**config.mk**
```make
export PLATFORM = asap7
export DESIGN_NAME = lsu_apb_master
export DESIGN_NICKNAME = d
export VERILOG_FILES = /design/src/rtl/lsu_apb_master.sv
export SDC_FILE = /design/constraint.sdc
export NUM_CORES = 1
export LEC_CHECK = 0
export ABC_AREA = 1
export BUFFER_PORTS_ARGS = -buffer_cell BUFx4_ASAP7_75t_R
export CORE_ASPECT_RATIO = 0.7
export CORE_UTILIZATION = 56
export CORNER = BC
export CTS_BUF_LIST = BUFx2_ASAP7_75t_R
export DETAILED_ROUTE_END_ITERATION = 10
export PLACE_DENSITY_LB_ADDON = 0.05
export SLEW_MARGIN = 20
export SYNTH_ARGS = -nofsm -noshare
export SYNTH_HDL_FRONTEND = slang
export SYNTH_SLANG_ARGS = --single-unit
```
**constraint.sdc**
```tcl
# times in ps, capacitances in fF
create_clock -name clk_i -period 480 [get_ports clk_i]
set_input_delay 0 -clock clk_i [delete_from_list [all_inputs] [get_ports clk_i]]
set_output_delay 0 -clock clk_i [all_outputs]
set_load 2 [all_outputs]
```
**src/rtl/lsu_apb_master.sv**
```systemverilog
// APB initiator for pipeline load/store requests: one request in flight, lane-aligned
// strobes and write data on the way out, extended read data and an error flag on the way back.
module lsu_apb_master #(
  parameter int unsigned TIMEOUT_CYC = 16
) (
  input  logic        clk_i,
  input  logic        rst_i,
  input  logic        req_valid_i,
  output logic        req_ready_o,
  input  logic [31:0] req_addr_i,
  input  logic        req_we_i,
  input  logic [2:0]  req_funct3_i,
  input  logic [31:0] req_wdata_i,
  output logic        rsp_valid_o,
  output logic [31:0] rsp_rdata_o,
  output logic        rsp_err_o,
  output logic        psel_o,
  output logic        penable_o,
  output logic        pwrite_o,
  output logic [31:0] paddr_o,
  output logic [31:0] pwdata_o,
  output logic [3:0]  pstrb_o,
  input  logic [31:0] prdata_i,
  input  logic        pready_i,
  input  logic        pslverr_i
);

  localparam int unsigned CNT_W = (TIMEOUT_CYC > 0) ? $clog2(TIMEOUT_CYC + 1) : 1;

  typedef enum logic [1:0] {IDLE, SETUP, ACCESS, RESP} state_t;

  state_t             state_q, state_d;
  logic [31:0]        addr_q, addr_d;
  logic               we_q, we_d;
  logic [2:0]         f3_q, f3_d;
  logic [3:0]         strb_q, strb_d;
  logic [31:0]        wdata_q, wdata_d;
  logic [31:0]        rdata_q, rdata_d;
  logic               err_q, err_d;
  logic [CNT_W-1:0]   cnt_q, cnt_d;

  logic               accept;
  logic               legal;
  logic               misaligned;
  logic [1:0]         off;
  logic [3:0]         strb_new;
  logic [31:0]        shifted;
  logic [31:0]        load_data;
  logic               apb_active;

  assign req_ready_o = (state_q == IDLE) & ~rst_i;
  assign accept      = req_valid_i & req_ready_o;
  assign off         = req_addr_i[1:0];

  // Request legality, alignment and lane placement, evaluated on the incoming request
  always_comb begin
    legal = 1'b0;
    case (req_funct3_i)
      3'b000, 3'b001, 3'b010: legal = 1'b1;
      3'b100, 3'b101:         legal = ~req_we_i;
      default:                legal = 1'b0;
    endcase
    misaligned = ((req_funct3_i[1:0] == 2'b01) & req_addr_i[0]) |
                 ((req_funct3_i[1:0] == 2'b10) & (|req_addr_i[1:0]));
    strb_new = 4'b0000;
    if (req_we_i) begin
      case (req_funct3_i[1:0])
        2'b00:   strb_new = 4'b0001 << off;
        2'b01:   strb_new = 4'b0011 << off;
        default: strb_new = 4'b1111;
      endcase
    end
  end

  // Read data extraction from the addressed lane
  always_comb begin
    shifted = prdata_i >> {addr_q[1:0], 3'b000};
    case (f3_q)
      3'b000:  load_data = {{24{shifted[7]}}, shifted[7:0]};
      3'b100:  load_data = {24'h000000, shifted[7:0]};
      3'b001:  load_data = {{16{shifted[15]}}, shifted[15:0]};
      3'b101:  load_data = {16'h0000, shifted[15:0]};
      default: load_data = prdata_i;
    endcase
  end

  always_comb begin
    state_d = state_q;
    addr_d  = addr_q;
    we_d    = we_q;
    f3_d    = f3_q;
    strb_d  = strb_q;
    wdata_d = wdata_q;
    rdata_d = rdata_q;
    err_d   = err_q;
    cnt_d   = cnt_q;
    case (state_q)
      IDLE: begin
        cnt_d = '0;
        if (accept) begin
          addr_d  = req_addr_i;
          we_d    = req_we_i;
          f3_d    = req_funct3_i;
          strb_d  = strb_new;
          wdata_d = req_we_i ? (req_wdata_i << {off, 3'b000}) : 32'h0;
          rdata_d = 32'h0;
          if (!legal || misaligned) begin
            err_d   = 1'b1;
            state_d = RESP;
          end else begin
            err_d   = 1'b0;
            state_d = SETUP;
          end
        end
      end
      SETUP: state_d = ACCESS;
      ACCESS: begin
        // pready wins over a timeout landing on the same edge
        if (pready_i) begin
          err_d   = pslverr_i;
          rdata_d = (pslverr_i || we_q) ? 32'h0 : load_data;
          cnt_d   = '0;
          state_d = RESP;
        end else if ((TIMEOUT_CYC != 0) && ((32'(cnt_q) + 32'd1) == TIMEOUT_CYC)) begin
          err_d   = 1'b1;
          rdata_d = 32'h0;
          cnt_d   = '0;
          state_d = RESP;
        end else begin
          cnt_d = cnt_q + CNT_W'(1);
        end
      end
      RESP:    state_d = IDLE;
      default: state_d = IDLE;
    endcase
  end

  always_ff @(posedge clk_i or posedge rst_i) begin
    if (rst_i) begin
      state_q <= IDLE;
      addr_q  <= 32'h0;
      we_q    <= 1'b0;
      f3_q    <= 3'b000;
      strb_q  <= 4'b0000;
      wdata_q <= 32'h0;
      rdata_q <= 32'h0;
      err_q   <= 1'b0;
      cnt_q   <= '0;
    end else begin
      state_q <= state_d;
      addr_q  <= addr_d;
      we_q    <= we_d;
      f3_q    <= f3_d;
      strb_q  <= strb_d;
      wdata_q <= wdata_d;
      rdata_q <= rdata_d;
      err_q   <= err_d;
      cnt_q   <= cnt_d;
    end
  end

  // Outputs decode straight from the state register so reset drops them at once
  assign apb_active  = (state_q == SETUP) | (state_q == ACCESS);
  assign psel_o      = apb_active;
  assign penable_o   = (state_q == ACCESS);
  assign pwrite_o    = apb_active & we_q;
  assign paddr_o     = apb_active ? addr_q  : 32'h0;
  assign pwdata_o    = apb_active ? wdata_q : 32'h0;
  assign pstrb_o     = apb_active ? strb_q  : 4'b0000;
  assign rsp_valid_o = (state_q == RESP);
  assign rsp_rdata_o = (state_q == RESP) ? rdata_q : 32'h0;
  assign rsp_err_o   = (state_q == RESP) & err_q;

endmodule

```
==> flow_metrics.py <==
metrics = {
    "floorplanning": {
        "io_pins": 211,
        "start_util": 0.569,
        "dieArea_um2": 248,
        "coreArea_um2": 186,
        "die_y_um": 13.5,
        "chipWidth_um": 18.4,
        "fp-row-count": 42,
    },
    "yosys": {
        "synth-xor-area-share": 0.00152,
        "synth_area_um2": 106,
        "synth_comb_area_leader": "simple AND/OR/NAND/NOR gates",
        "syn_area_per_cell_um2": 0.130,
        "ys_seq_area_frac": 0.402,
        "synthCells": 810,
        "synth-seq-cells": 112,
        "synth_top_cell_by_area": "DFFASRHQNx1",
        "synth.distinct_cells": 28,
        "synth-compound-area-share": 0.237,
        "synth_top_area_frac": 0.402,
        "synth_warnings": 1,
        "synthTopCellsByArea": "DFFASRHQNx1 40%, NOR2x1 13%, OAI21x1 8.3%",
        "yosys.area_share.adder": 0,
        "yosys.area_share.simple": 0.281,
    },
    "timing": {
        "tightest_slew_ps": 250,
        "maxSlewViolCount": 0,
        "hold_ws_ps": -0.817,
        "clock.fmax_mhz": 2850,
        "fin_crit_sh": 0.730,
        "hold_viol_final": 1,
        "period_needed_ps": 350,
        "setup_violations": 0,
        "fin_worst_skew_ps": 5.82,
        "slew_headroom": 0.219,
        "rsz0062_at_grt": "no",
        "fin_tns_setup_ps": 0,
    },
    "drt": {
        "maxUsedRoutingLayer": "M5",
        "vias": 10400,
        "dr_wl_m4_um": 478,
        "drtAntennaViolNets": 0,
        "drtIter0Drc": 274,
        "wl_um": 3190,
        "first_pass_iters": 4,
        "wl_m3_um": 1530,
        "drc_errors": 0,
        "wire_per_inst_um": 2.03,
        "m2Wirelength_um": 1040,
        "via_per_inst": 6.61,
    },
    "setup_path": {
        "crit_type": "flop to primary output",
        "cp-start-kind": "flop",
        "worst_ep_arrival_time_ps": 350,
        "cp-end-kind": "primary output",
        "cp_max_fo": 40,
        "r2r_setup_slack_ps": 150,
        "required_ps": 480,
    },
    "power_and_ir_drop": {
        "vdd_ir_drop_max_uv": 11000,
        "power_density_nw_per_um2": 14300,
        "leakagePower_nw": 86.9,
    },
    "final_layout": {
        "utilization": 0.866,
        "drive_above_1_share": 0.492,
        "stdcell_count": 1570,
        "area.growth.synth_to_final_pct": 52.3,
        "most-common-layout-cells": "396 x BUFx2, 210 x BUFx4, 156 x NOR2x1",
        "final_common_cell": "BUFx2",
        "fill_cells": 707,
        "antenna_cells": 0,
        "num-nets-final": 1586,
    },
    "run_status": {
        "violations": "negative hold slack",
        "outcome": "finished with violations",
    },
    "clock_network": {
        "post_cts_resized": 0,
        "clock_path_buffers": 2,
        "cts_htree_levels": 3,
        "clock_latency_ps": 56,
        "cts_tree": "done",
        "cts-root-buf": "BUFx2",
        "cts.reportedPaths.clkPinSlew_ps": 43,
        "clock_sink_count": 112,
        "cts_buffers": 9,
    },
    "grt": {
        "grt_max_degree": 113,
        "grt_pass1_wl_um": 4320,
        "grt_remaining_overflow": 0,
        "grt_pass1_vias": 8602,
        "grt_use_total": 0.135,
    },
    "place": {
        "dp_cells": 1167,
        "dp_hpwl_um": 1810,
        "place_congestion": 0.590,
        "portBuffers": 210,
    },
    "flow_run": {
        "drv_cap": 0,
    },
    "hold_path": {
        "worst_hold_path_type": "input port to asynchronous set/reset pin",
    },
}
==> Yosys cell counts <==
master,instances
NOR2x1,156
DFFASRHQNx1,112
NAND2x1,85
OAI21x1,75
INVx1,74
AO21x1,69
OA21x2,50
AND2x2,49
BUFx2,37
AND3x1,24
AOI22x1,20
AOI21x1,11
BUFx3,8
OR4x1,8
BUFx4f,5
BUFx6f,5
NAND2x2,4
AOI211x1,3
INVx2,2
INVx3,2
NOR2x2,2
OAI22x1,2
OR3x1,2
AO22x1,1
NAND3x1,1
NOR3x1,1
TIEHIx1,1
XOR2x2,1
==> critical path, stage by stage (launching register included) <==
cell and delay [ps]:
DFFASRHQNx1 82, INVx3 20, NAND2x1 11, AND2x2 59
BUFx6f 42, NOR2x1 17, BUFx4 24
==> state kept, by name (all words and copies together), names as in the netlist <==
register and cells:
addr_q 32, cnt_q 5, err_q 1, f3_q 3, rdata_q 32, state_q 2
strb_q 4, wdata_q 32, we_q 1
==> power by group <==
group | switching, mW | internal (mW) | leakage, nW
registers | 0.165 | 0.536 | 12.4
logic | 0.713 | 0.716 | 73.5
clock network | 0.134 | 0.0406 | 0.963
total | 1.01 | 1.29 | 86.9
==> layout make-up <==
| class | instances | area (um^2) | area share |
|---|---|---|---|
| multi-input cells | 564 | 54.9 | 0.341 |
| repair buffers | 604 | 50.4 | 0.314 |
| flip-flops and latches | 112 | 42.5 | 0.264 |
| tie cells | 112 | 4.90 | 0.0305 |
| inverters | 78 | 3.51 | 0.0219 |
| well taps | 84 | 2.45 | 0.0152 |
| clock inverters | 7 | 1.52 | 0.00943 |
| clock buffers | 9 | 0.656 | 0.00408 |
==> through the flow <==
| step | hold slack, ps | worst slack, ps | total power [mW] | cell area (um^2) |
|---|---|---|---|---|
| final | -0.817 | 130 | 2.31 | 161 |
| after global routing | -0.231 | 118 | 2.37 | 161 |
| after detailed placement | 20.5 | 196 | 1.90 | 130 |
| after CTS | -30.3 | 146 | 2.22 | 150 |
| after global placement | 20.3 | 199 | 1.89 | 130 |
| after floorplan | 2.00 | 112 | 1.58 | 110 |
==> worst paths after layout <==
kind                         startpoint  cells past startpoint          end
max                          state_q[0]                      6  paddr_o[31]
min                               rst_i                      5   state_q[0]
max reg2reg                  state_q[0]                      7  wdata_q[27]
min reg2reg                  rdata_q[7]                      1   rdata_q[7]
max in group asynchronous         rst_i                      5  rdata_q[27]
min in group clk_i         prdata_i[26]                      7  rdata_q[26]
==> cell families after synthesis <==
logic type                count (synthesis)
xor gates and xnor gates                  1
AOI/OAI and AO/OA                       231
other                                     1
DFF                                     112
buffers and inverters                   133
and+or+nand+nor                         332
==> repair_timing <==
| action | in CTS | in global routing |
|---|---|---|
| hold buffers | 238 | 149 |
| hold endpoints to repair | 221 | 81 |
| setup buffers | 0 | 0 |
==> per-layer routing <==
metal	track usage	up-vias
M1	-	3830
M2	0.333	5386
M3	0.251	992
M4	0.0422	171
M5	0.0372	0
M6	0	0
M7	0	-
Power figures use the tool's default switching activity.
